## src/rtl/seq_divider.sv

```systemverilog
// -----------------------------------------------------------------------------
// seq_divider
//
// Sequential radix-2 restoring divider. A 2*WIDTH-bit dividend is divided by a
// WIDTH-bit divisor, producing a WIDTH-bit quotient and remainder. One quotient
// bit is resolved per clock, so a normal division completes WIDTH+1 edges after
// the accepting edge. Divide-by-zero and quotient-overflow cases are detected
// on the accepting edge and complete one edge later.
//
// Optional feature macro: SEQ_DIVIDER_SIGNED_EN
//   undefined : operands and results are unsigned.
//   defined   : operands are two's complement; the core runs on magnitudes and
//               the sign is restored in the FIX state (truncation toward zero,
//               remainder takes the dividend's sign).
//
// Ports:
//   clk          in   1        system clock, rising edge
//   rst          in   1        synchronous active-high reset
//   start        in   1        request a division (honoured in IDLE/DONE only)
//   dividend     in   2*WIDTH  dividend, captured on the accepting edge
//   divisor      in   WIDTH    divisor, captured on the accepting edge
//   quotient     out  WIDTH    registered quotient
//   remainder    out  WIDTH    registered remainder
//   ready        out  1        idle/done with valid result; low while busy
//   div_by_zero  out  1        last operation had divisor == 0
//   overflow     out  1        last operation's quotient did not fit
// -----------------------------------------------------------------------------
module seq_divider #(
    parameter int unsigned WIDTH = 8
) (
    input  logic                   clk,
    input  logic                   rst,
    input  logic                   start,
    input  logic [2*WIDTH-1:0]     dividend,
    input  logic [WIDTH-1:0]       divisor,
    output logic [WIDTH-1:0]       quotient,
    output logic [WIDTH-1:0]       remainder,
    output logic                   ready,
    output logic                   div_by_zero,
    output logic                   overflow
);

    localparam int unsigned CW = (WIDTH > 1) ? $clog2(WIDTH) : 1;
    localparam logic [CW-1:0] CNT_LAST = CW'(WIDTH - 1);
    localparam logic [CW-1:0] CNT_ONE  = CW'(1);

    typedef enum logic [1:0] {
        StIdle,
        StRun,
        StFix,
        StDone
    } state_e;

    state_e              r_state;
    logic [CW-1:0]       r_count;
    logic [WIDTH-1:0]    r_prem;      // partial remainder
    logic [WIDTH-1:0]    r_acc;       // low dividend bits shifting out, quotient bits in
    logic [WIDTH-1:0]    r_divisor;   // divisor magnitude
    logic                r_pre;       // result was decided on the accepting edge
    logic                r_pre_dbz;
    logic                r_pre_ovf;
    logic [WIDTH-1:0]    r_quotient;
    logic [WIDTH-1:0]    r_remainder;
    logic                r_ready;
    logic                r_dbz;
    logic                r_ovf;

    // -------------------------------------------------------------------------
    // Operand magnitudes and preflight decisions
    // -------------------------------------------------------------------------
    logic [2*WIDTH-1:0]  w_dvd_mag;
    logic [WIDTH-1:0]    w_dvs_mag;
    logic                w_dbz;
    logic                w_pre_ovf;

`ifdef SEQ_DIVIDER_SIGNED_EN
    localparam logic [2*WIDTH-1:0] ONE_D   = {{(2*WIDTH-1){1'b0}}, 1'b1};
    localparam logic [WIDTH-1:0]   ONE_W   = {{(WIDTH-1){1'b0}}, 1'b1};
    // Largest magnitude a negative quotient may have: 2^(WIDTH-1).
    localparam logic [WIDTH-1:0]   MIN_MAG = {1'b1, {(WIDTH-1){1'b0}}};

    logic w_dvd_neg;
    logic w_dvs_neg;
    logic r_q_neg;
    logic r_r_neg;

    assign w_dvd_neg = dividend[2*WIDTH-1];
    assign w_dvs_neg = divisor[WIDTH-1];
    assign w_dvd_mag = w_dvd_neg ? (~dividend + ONE_D) : dividend;
    assign w_dvs_mag = w_dvs_neg ? (~divisor + ONE_W) : divisor;
`else
    assign w_dvd_mag = dividend;
    assign w_dvs_mag = divisor;
`endif

    assign w_dbz     = (w_dvs_mag == '0);
    // With a non-zero divisor, a high half >= divisor means the quotient
    // needs more than WIDTH bits.
    assign w_pre_ovf = (w_dvd_mag[2*WIDTH-1:WIDTH] >= w_dvs_mag);

    // -------------------------------------------------------------------------
    // One restoring step
    // -------------------------------------------------------------------------
    logic [WIDTH:0]      w_shift;
    logic [WIDTH:0]      w_trial;
    logic                w_qbit;
    logic [WIDTH-1:0]    w_prem_next;
    logic [WIDTH-1:0]    w_acc_next;

    // The partial remainder is always below the divisor, so the shifted value
    // is below twice the divisor and a non-negative difference fits WIDTH bits.
    // The MSB of the WIDTH+1-bit difference is therefore a clean sign bit.
    assign w_shift     = {r_prem, r_acc[WIDTH-1]};
    assign w_trial     = w_shift - {1'b0, r_divisor};
    assign w_qbit      = ~w_trial[WIDTH];
    assign w_prem_next = w_qbit ? w_trial[WIDTH-1:0] : w_shift[WIDTH-1:0];
    assign w_acc_next  = {r_acc[WIDTH-2:0], w_qbit};

    // -------------------------------------------------------------------------
    // Result formation for the FIX state
    // -------------------------------------------------------------------------
    logic [WIDTH-1:0]    w_fix_q;
    logic [WIDTH-1:0]    w_fix_r;
    logic                w_fix_ovf;

    always_comb begin
        w_fix_q   = r_acc;
        w_fix_r   = r_prem;
        w_fix_ovf = 1'b0;
        if (r_pre) begin
            // Preflight already loaded the final quotient/remainder.
            w_fix_ovf = r_pre_ovf;
        end else begin
`ifdef SEQ_DIVIDER_SIGNED_EN
            if (r_q_neg ? (r_acc > MIN_MAG) : r_acc[WIDTH-1]) begin
                w_fix_q   = '1;
                w_fix_r   = '0;
                w_fix_ovf = 1'b1;
            end else begin
                w_fix_q = r_q_neg ? (~r_acc + ONE_W) : r_acc;
                w_fix_r = r_r_neg ? (~r_prem + ONE_W) : r_prem;
            end
`endif
        end
    end

    // -------------------------------------------------------------------------
    // Control FSM and all state
    // -------------------------------------------------------------------------
    always_ff @(posedge clk) begin
        if (rst) begin
            r_state     <= StIdle;
            r_count     <= '0;
            r_prem      <= '0;
            r_acc       <= '0;
            r_divisor   <= '0;
            r_pre       <= 1'b0;
            r_pre_dbz   <= 1'b0;
            r_pre_ovf   <= 1'b0;
            r_quotient  <= '0;
            r_remainder <= '0;
            r_ready     <= 1'b1;
            r_dbz       <= 1'b0;
            r_ovf       <= 1'b0;
`ifdef SEQ_DIVIDER_SIGNED_EN
            r_q_neg     <= 1'b0;
            r_r_neg     <= 1'b0;
`endif
        end else begin
            case (r_state)
                StIdle, StDone: begin
                    if (start) begin
                        r_divisor <= w_dvs_mag;
                        r_count   <= '0;
                        r_ready   <= 1'b0;
                        r_dbz     <= 1'b0;
                        r_ovf     <= 1'b0;
                        r_pre_dbz <= w_dbz;
                        r_pre_ovf <= ~w_dbz & w_pre_ovf;
`ifdef SEQ_DIVIDER_SIGNED_EN
                        r_q_neg   <= w_dvd_neg ^ w_dvs_neg;
                        r_r_neg   <= w_dvd_neg;
`endif
                        if (w_dbz) begin
                            r_pre   <= 1'b1;
                            r_acc   <= '1;
                            r_prem  <= dividend[WIDTH-1:0];
                            r_state <= StFix;
                        end else if (w_pre_ovf) begin
                            r_pre   <= 1'b1;
                            r_acc   <= '1;
                            r_prem  <= '0;
                            r_state <= StFix;
                        end else begin
                            r_pre   <= 1'b0;
                            r_prem  <= w_dvd_mag[2*WIDTH-1:WIDTH];
                            r_acc   <= w_dvd_mag[WIDTH-1:0];
                            r_state <= StRun;
                        end
                    end
                end

                StRun: begin
                    r_prem <= w_prem_next;
                    r_acc  <= w_acc_next;
                    if (r_count == CNT_LAST) begin
                        r_count <= '0;
                        r_state <= StFix;
                    end else begin
                        r_count <= r_count + CNT_ONE;
                    end
                end

                StFix: begin
                    r_quotient  <= w_fix_q;
                    r_remainder <= w_fix_r;
                    r_dbz       <= r_pre_dbz;
                    r_ovf       <= w_fix_ovf;
                    r_ready     <= 1'b1;
                    r_state     <= StDone;
                end

                default: begin
                    r_state <= StIdle;
                    r_ready <= 1'b1;
                end
            endcase
        end
    end

    assign quotient    = r_quotient;
    assign remainder   = r_remainder;
    assign ready       = r_ready;
    assign div_by_zero = r_dbz;
    assign overflow    = r_ovf;

endmodule

```

## config.mk

```make
export PLATFORM = ihp-sg13g2
export DESIGN_NAME = seq_divider
export DESIGN_NICKNAME = d
export VERILOG_FILES = /design/src/rtl/seq_divider.sv
export SDC_FILE = /design/constraint.sdc
export NUM_CORES = 1
export LEC_CHECK = 0
export BUFFER_PORTS_ARGS = -buffer_cell sg13g2_buf_2
export CORE_MARGIN = 20
export CORE_UTILIZATION = 50
export DETAILED_ROUTE_END_ITERATION = 8
export PLACE_DENSITY_LB_ADDON = 0.15
export SLEW_MARGIN = 0
export SYNTH_ARGS = -nofsm -noshare
export SYNTH_HDL_FRONTEND = slang
export SYNTH_SLANG_ARGS = --single-unit
```

## constraint.sdc

```tcl
create_clock -name clk -period 2.5 [get_ports clk]
set_clock_uncertainty 0.2 [all_clocks]
set_input_delay 0 -clock clk [delete_from_list [all_inputs] [get_ports clk]]
set_output_delay 0 -clock clk [all_outputs]
set_load 0.01 [all_outputs]
```

==> summary.txt, run 1 <==
Status
  – Status: completed

Flow run
  – Max-cap check violation count: 0

Pwr
  – Pleak: 239 nW
  – Comb power frac: 29.4%
  – Power per cell area: 336 mW/mm^2
  – Power Internal: 1.69 mW
  – Seq pwr share: 57.0%
  – Switch share: 27.8%
  – Power share of the clock group: 13.6%
  – Max IR drop VDD: 5.91 mV
  – Switch Pwr: 650 uW

Global routing
  – First-pass GRT wire length: 19.0 mm
  – GR Util All Layers: 7.81%
  – Initial antenna violation count: 0
  – Total grt overflow: 0
  – Vias in the first global route: 3010
  – Largest net degree at the start of global routing: 9

Synth
  – Synth warn: 1
  – Post-synth cell types: 30
  – Post-synthesis average cell area: 14.4 um^2
  – Post-Syn Instances: 379
  – Cell Area, Synth: 0.00546 mm^2
  – Sequential share of the synthesized area: 45.8%
  – #FFs+latches synth: 51

Placement
  – HPWL after DPL: 8.97 mm
  – GP Congestion: 0.537
  – DP Area: 0.00626 mm^2
  – Placed Instances: 480
  – I/O Buffers: 45

Layout
  – Commonest cells after routing, fill and taps aside: 73 x nand2_1, 51 x dfrbpq_1, 51 x tiehi
  – Post-route cell area: 0.00696 mm^2
  – Share of cells above drive strength 1: 11.6%
  – Commonest non-fill, non-tap cell in the layout: nand2_1
  – Layout Utilization: 68.0%
  – ANT cells: 0
  – Layout area overhead: 27.6%
  – Number of nets in the layout: 551
  – Non-Filler Instances: 527
  – Fillers: 529

STA
  – Min Tclk post-route: 2340 ps
  – Fin crit share: 93.6%
  – Max-fanout violation count: 0
  – Max_slew headroom: 86.0%
  – Worst Tran Pin Value: 350 ps
  – Setup TNS: 0 ps
  – Max Clock Freq: 0.427 GHz
  – Endpoints failing hold: 0
  – RSZ-0062 raised after global routing: no
  – Fin. max-slew vios: 0
  – Setup violators final: 0

Drt
  – DR vias: 3006
  – Routed Antenna Nets: 0
  – DRC viols: 0
  – WL final: 11.8 mm
  – WL/cell: 22.4 um
  – Initial DRT Pass Iterations: 5
  – Drt first-iter violations: 205
  – Vias per cell: 5.70

Critical path
  – Crit path max fanout: 5
  – Worst flop-to-flop path endpoint: r_prem[7]$_SDFFE_PP0P_
  – Reg2reg path depth: 10
  – Critical Path End: r_prem[7]$_SDFFE_PP0P_
  – Critical Path Start: r_prem[1]$_SDFFE_PP0P_
  – R2r startpoint: r_prem[1]$_SDFFE_PP0P_
  – CP Class: flip-flop to flip-flop
  – Crit path DAT: 2250 ps
  – Crit path launch type: flip-flop
  – Crit path capture type: flip-flop
  – Critical Path RT: 2410 ps
  – R2R Setup Slk: 160 ps

Die
  – Rows: 26
  – Tap Count: 0
  – Placeable Area: 0.0102 mm^2
  – Die Ht: 144 um
  – Initial Util: 53.3%
  – Die ar.: 0.0209 mm^2
  – Die X: 144 um
  – I/O pins: 46

Clock network
  – Worst skew pair latency: 230 ps
  – H-tree Lvls: 3
  – Setup Fix Bufs, Post-CTS: 0
  – Clk buf depth: 2
  – TritonCTS Sinks: 51
  – Reg clk slew, reported paths: 50 ps
  – CTS tree: done
  – Inserted Clock Buffers: 9
  – Post-cts resize count: 0
  – Hold-fix buffers, CTS: 33
  – Root buffer cell: buf_4

Worst hold path
  – Hold crit path type: flip-flop to flip-flop
  – Hold path start: quotient[5]$_SDFFE_PP0P_
[worst max-delay path: stages, from the launching register on]
cell	delay [ps]
dfrbpq_1	240
inv_1	80
a221oi_1	330
o21ai_1	140
and4_2	140
and2_1	90
o21ai_1	130
xnor2_1	120
mux2_1	180
a221oi_1	160
dlygate4sd3_1	410
[per-layer routing]
layer | up-vias | wire length, um | track usage, % | part of all wire [%]
Metal1 | 1600 | - | - | -
Metal2 | 1317 | 6110 | 20.3 | 52
Metal3 | 89 | 5100 | 11.8 | 43
Metal4 | 0 | 605 | 0.197 | 5.1
Metal5 | - | 0 | 0 | 0
[cells in the mapped netlist]
| cell | number | share of area (%) |
|---|---|---|
| nand2_1 | 73 | 9.7 |
| buf_4 | 1 | 0.27 |
| nand3b_1 | 2 | 0.47 |
| or2_1 | 1 | 0.17 |
| and4_2 | 1 | 0.30 |
| and4_1 | 2 | 0.53 |
| xor2_1 | 3 | 0.80 |
| a22oi_1 | 20 | 4.0 |
| inv_1 | 22 | 2.2 |
| or4_1 | 2 | 0.53 |
| a21o_1 | 8 | 1.9 |
| nand3_1 | 5 | 0.83 |
| and2_1 | 3 | 0.50 |
| nor2_1 | 23 | 3.1 |
| nor2_2 | 5 | 1.0 |
| nor2b_1 | 8 | 1.3 |
| a221oi_1 | 11 | 2.9 |
| nand2b_1 | 11 | 1.8 |
| buf_1 | 18 | 2.4 |
| or3_1 | 1 | 0.23 |
| nand4_1 | 4 | 0.80 |
| tiehi | 1 | 0.13 |
| o21ai_1 | 33 | 5.5 |
| nor3_1 | 9 | 1.5 |
| a21oi_1 | 47 | 7.8 |
| dfrbpq_1 | 51 | 46 |
| xnor2_1 | 9 | 2.4 |
| mux2_1 | 1 | 0.33 |
| nor4_1 | 3 | 0.60 |
| nor2b_2 | 1 | 0.23 |
[cell type report]
class	instances	area (um^2)	area share (%)
clock buffers	9	131	1.88
clock inverters	5	27.2	0.391
inverters	22	120	1.72
multi-input cells	286	2690	38.6
flip-flops and latches	51	2500	35.9
tie cells	51	370	5.32
repair buffers	103	1130	16.2
[cell families after synthesis]
group / synth area share [%]
AOI/OAI and AO/OA: 22.1
xor gates and xnor gates: 3.19
buffers and inverters: 4.86
DFF: 45.8
muxes: 0.333
other: 0.133
and+or+nand+nor: 23.6
[worst min path at each step]
stage | to | cells after the start
finish | quotient[5]$_SDFFE_PP0P_ | 2
global route | overflow$_SDFFE_PP0P_ | 3
CTS | overflow$_SDFFE_PP0P_ | 3
detailed placement | r_pre_dbz$_SDFFE_PP0P_ | 2
global placement | r_pre_dbz$_SDFFE_PP0P_ | 2
floorplan | r_divisor[0]$_SDFFE_PP0P_ | 2
[power groups by stage]
stage | Sequential [mW] | Clock, mW | Combinational, mW
4_1_cts | 1.33 | 0.330 | 0.674
2_1_floorplan | 1.33 | 0 | 0.477
3_5_place_dp | 1.35 | 0 | 0.624
5_1_grt | 1.34 | 0.358 | 0.761
3_3_place_gp | 1.34 | 0 | 0.607
6_report | 1.33 | 0.317 | 0.688
[through the flow]
step | hold slack (ps) | power [mW] | worst slack [ps]
2_1_floorplan | -94.2 | 1.80 | 768
3_3_place_gp | -28.3 | 1.95 | 605
3_5_place_dp | -19.7 | 1.97 | 518
4_1_cts | 93.3 | 2.34 | 225
5_1_grt | 91.1 | 2.46 | 22.9
6_report | 99.6 | 2.34 | 159
[registers in the layout, indices dropped and copies added (netlist names)]
register and count:
r_acc 8, r_pre_dbz 1, div_by_zero 1, overflow 1
r_count 3, r_prem 8, quotient 8, r_pre_ovf 1
ready 1, remainder 8, r_state 2, r_divisor 8
r_pre 1
No activity file was read; power rests on OpenSTA's default activity.
==> inputs of run 2 (changes only) <==
--- a/config.mk
+++ b/config.mk
@@ -7,9 +7,10 @@
 export LEC_CHECK = 0
 export BUFFER_PORTS_ARGS = -buffer_cell sg13g2_buf_2
 export CORE_MARGIN = 20
-export CORE_UTILIZATION = 50
+export CORE_UTILIZATION = 62
 export DETAILED_ROUTE_END_ITERATION = 8
 export PLACE_DENSITY_LB_ADDON = 0.15
+export SKIP_CTS_REPAIR_TIMING = 1
 export SLEW_MARGIN = 0
 export SYNTH_ARGS = -nofsm -noshare
 export SYNTH_HDL_FRONTEND = slang
==> summary.txt, run 2 (same netlist as run 1, synthesis figures left out) <==
Status
  – Status: completed

Clock network
  – Reg clk slew, reported paths: 50 ps (about the same)
  – Root buffer cell: buf_4
  – CTS tree: done
  – H-tree Lvls: 3 (unchanged)
  – Inserted Clock Buffers: 9 (unchanged)
  – Clk buf depth: 2 (unchanged)
  – TritonCTS Sinks: 51 (unchanged)
  – Worst skew pair latency: 240 ps (about the same)

Layout
  – Fillers: 345 (-35%)
  – Layout area overhead: 27.1%
  – Multi-input logic area: 0.00269 mm^2 (unchanged)
  – Post-route cell area: 0.00694 mm^2 (-0.34%)
  – Commonest cells after routing, fill and taps aside: 73 x nand2_1, 51 x dfrbpq_1, 51 x tiehi
  – Number of nets in the layout: 549 (-0.36%)
  – Register area: 0.00250 mm^2 (unchanged)
  – Layout Utilization: 81.7% (+14 points)
  – Share of cells above drive strength 1: 11.6% (+0.044 points)
  – ANT cells: 0 (unchanged)
  – Commonest non-fill, non-tap cell in the layout: nand2_1

Drt
  – DR vias: 3214 (+6.9%)
  – Metal4 WL: 853 um (+41%)
  – Vias per cell: 6.12 (+7.3%)
  – WL/cell: 23.4 um (+4.3%)
  – WL final: 12.3 mm (+3.9%)
  – Initial DRT Pass Iterations: 5 (unchanged)
  – Metal3 routed WL: 4.79 mm (-6.1%)
  – DRC viols: 0 (unchanged)
  – Metal2 wire length: 6.63 mm (+8.4%)
  – Drt first-iter violations: 312 (+52%)
  – Routed Antenna Nets: 0 (unchanged)

STA
  – Max-fanout violation count: 0 (unchanged)
  – Setup violators final: 0 (unchanged)
  – Setup TNS: 0 ps (unchanged)
  – Final hold slack: 100 ps (+0.865 ps)
  – Max Clock Freq: 0.426 GHz (-0.22%)
  – Min Tclk post-route: 2350 ps (+5.23 ps)
  – Fin. max-slew vios: 0 (unchanged)
  – Worst Tran Pin Value: 364 ps (+14.1 ps)
  – PnR worst setup slack: 154 ps (-5.23 ps)
  – RSZ-0062 raised after global routing: no
  – Endpoints failing hold: 0 (unchanged)
  – Fin crit share: 93.8% (+0.21 points)
  – Max_slew headroom: 85.5% (-0.56 points)

Critical path
  – R2r startpoint: r_prem[0]$_SDFFE_PP0P_
  – Critical Path RT: 2410 ps (about the same)
  – CP max-delay cell: dlygate4sd3_1
  – Crit path DAT: 2260 ps (about the same)
  – CP Class: flip-flop to flip-flop
  – Crit path launch type: flip-flop
  – Critical Path Start: r_prem[0]$_SDFFE_PP0P_
  – CP cell instances: nand2b_1, a221oi_1, o21ai_1, and4_2, and2_1, o21ai_1, xnor2_1, mux2_1, a221oi_1, dlygate4sd3_1
  – Crit path max fanout: 5 (unchanged)
  – Max incr delay on CP: 400 ps (about the same)
  – Crit path capture type: flip-flop

Die
  – Die ar.: 0.0179 mm^2 (-14%)
  – Rows: 24 (-7.7%)
  – Initial Util: 64.3% (+11 points)
  – I/O pins: 46 (unchanged)
  – Tap Count: 0 (unchanged)
  – Die X: 134 um (-7.4%)
  – Die Ht: 134 um (-7.4%)
  – Placeable Area: 0.00849 mm^2 (-17%)

Placement
  – GP Congestion: 0.526 (-2.0%)
  – Worst slack, placed: 503 ps (-15.1 ps)
  – DP Area: 0.00626 mm^2 (-0.12%)
  – I/O Buffers: 45 (unchanged)
  – HPWL after DPL: 9.08 mm (+1.2%)

Pwr
  – Power per cell area: 338 mW/mm^2 (+0.66%)
  – Switch Pwr: 658 uW (+1.3%)
  – Seq pwr share: 56.8% (-0.2 points)
  – Comb power frac: 29.5% (about the same)
  – Max IR drop VDD: 3.09 mV (-48%)
  – Power Internal: 1.69 mW (about the same)
  – Pleak: 139 nW (-42%)
  – Switch share: 28.1% (+0.27 points)
  – Power share of the clock group: 13.7% (about the same)

Worst hold path
  – Hold crit path type: flip-flop to flip-flop
  – Hold path start: quotient[2]$_SDFFE_PP0P_

Global routing
  – Initial antenna violation count: 0 (unchanged)
  – Total grt overflow: 0 (unchanged)
  – Largest net degree at the start of global routing: 9 (unchanged)
  – First-pass GRT wire length: 18.0 mm (-5.0%)
  – GR Util All Layers: 8.93% (+1.1 points)
  – Vias in the first global route: 2874 (-4.5%)

Flow run
  – Max-cap check violation count: 0 (unchanged)
==> run 2: through the flow <==
step,std cells,power [mW]
after detailed placement,479,1.97
after global routing,525,2.45
after CTS,493,2.28
final,525,2.34
after global placement,479,1.94
after floorplan,429,1.80
==> run 2: final cells by class <==
class,instances,share of cell area [%]
inverter,22,1.73
sequential,51,36.0
timing repair buffer,101,15.9
tie,51,5.34
clock inverter,5,0.392
clock buffer,9,1.88
multi-input combinational,286,38.7
==> run 2: power groups by stage <==
stage               logic, mW  clock network [mW]  registers [mW]
floorplan               0.477                   0            1.33
global placement        0.598                   0            1.34
detailed placement      0.622                   0            1.35
CTS                     0.625               0.327            1.33
global route            0.755               0.356            1.34
finish                  0.691               0.321            1.33
==> run 2: worst paths after layout <==
kind	end	slack (ps)	cells past startpoint
setup / recovery	r_prem[7]$_SDFFE_PP0P_	150	10
hold / removal	quotient[2]$_SDFFE_PP0P_	100	2
setup reg to reg	r_prem[7]$_SDFFE_PP0P_	150	10
hold reg to reg	quotient[2]$_SDFFE_PP0P_	100	2
==> run 2: per-layer routing <==
layer	global-route usage [%]	part of all wire, %	up-vias
Metal1	-	-	1596
Metal2	24.2	54	1442
Metal3	12.8	39	172
Metal4	0.294	6.9	4
Metal5	0	0.049	-
==> run 2: critical path, delay by kind of cell (launching register included) <==
family                 cells  cell delay [ps]
AO/OA/AOI/OAI              4              730
AND/OR/NAND/NOR            3              340
flip-flops                 1              260
buffers and inverters      1              400
XOR/XNOR                   1              120
multiplexers               1              180
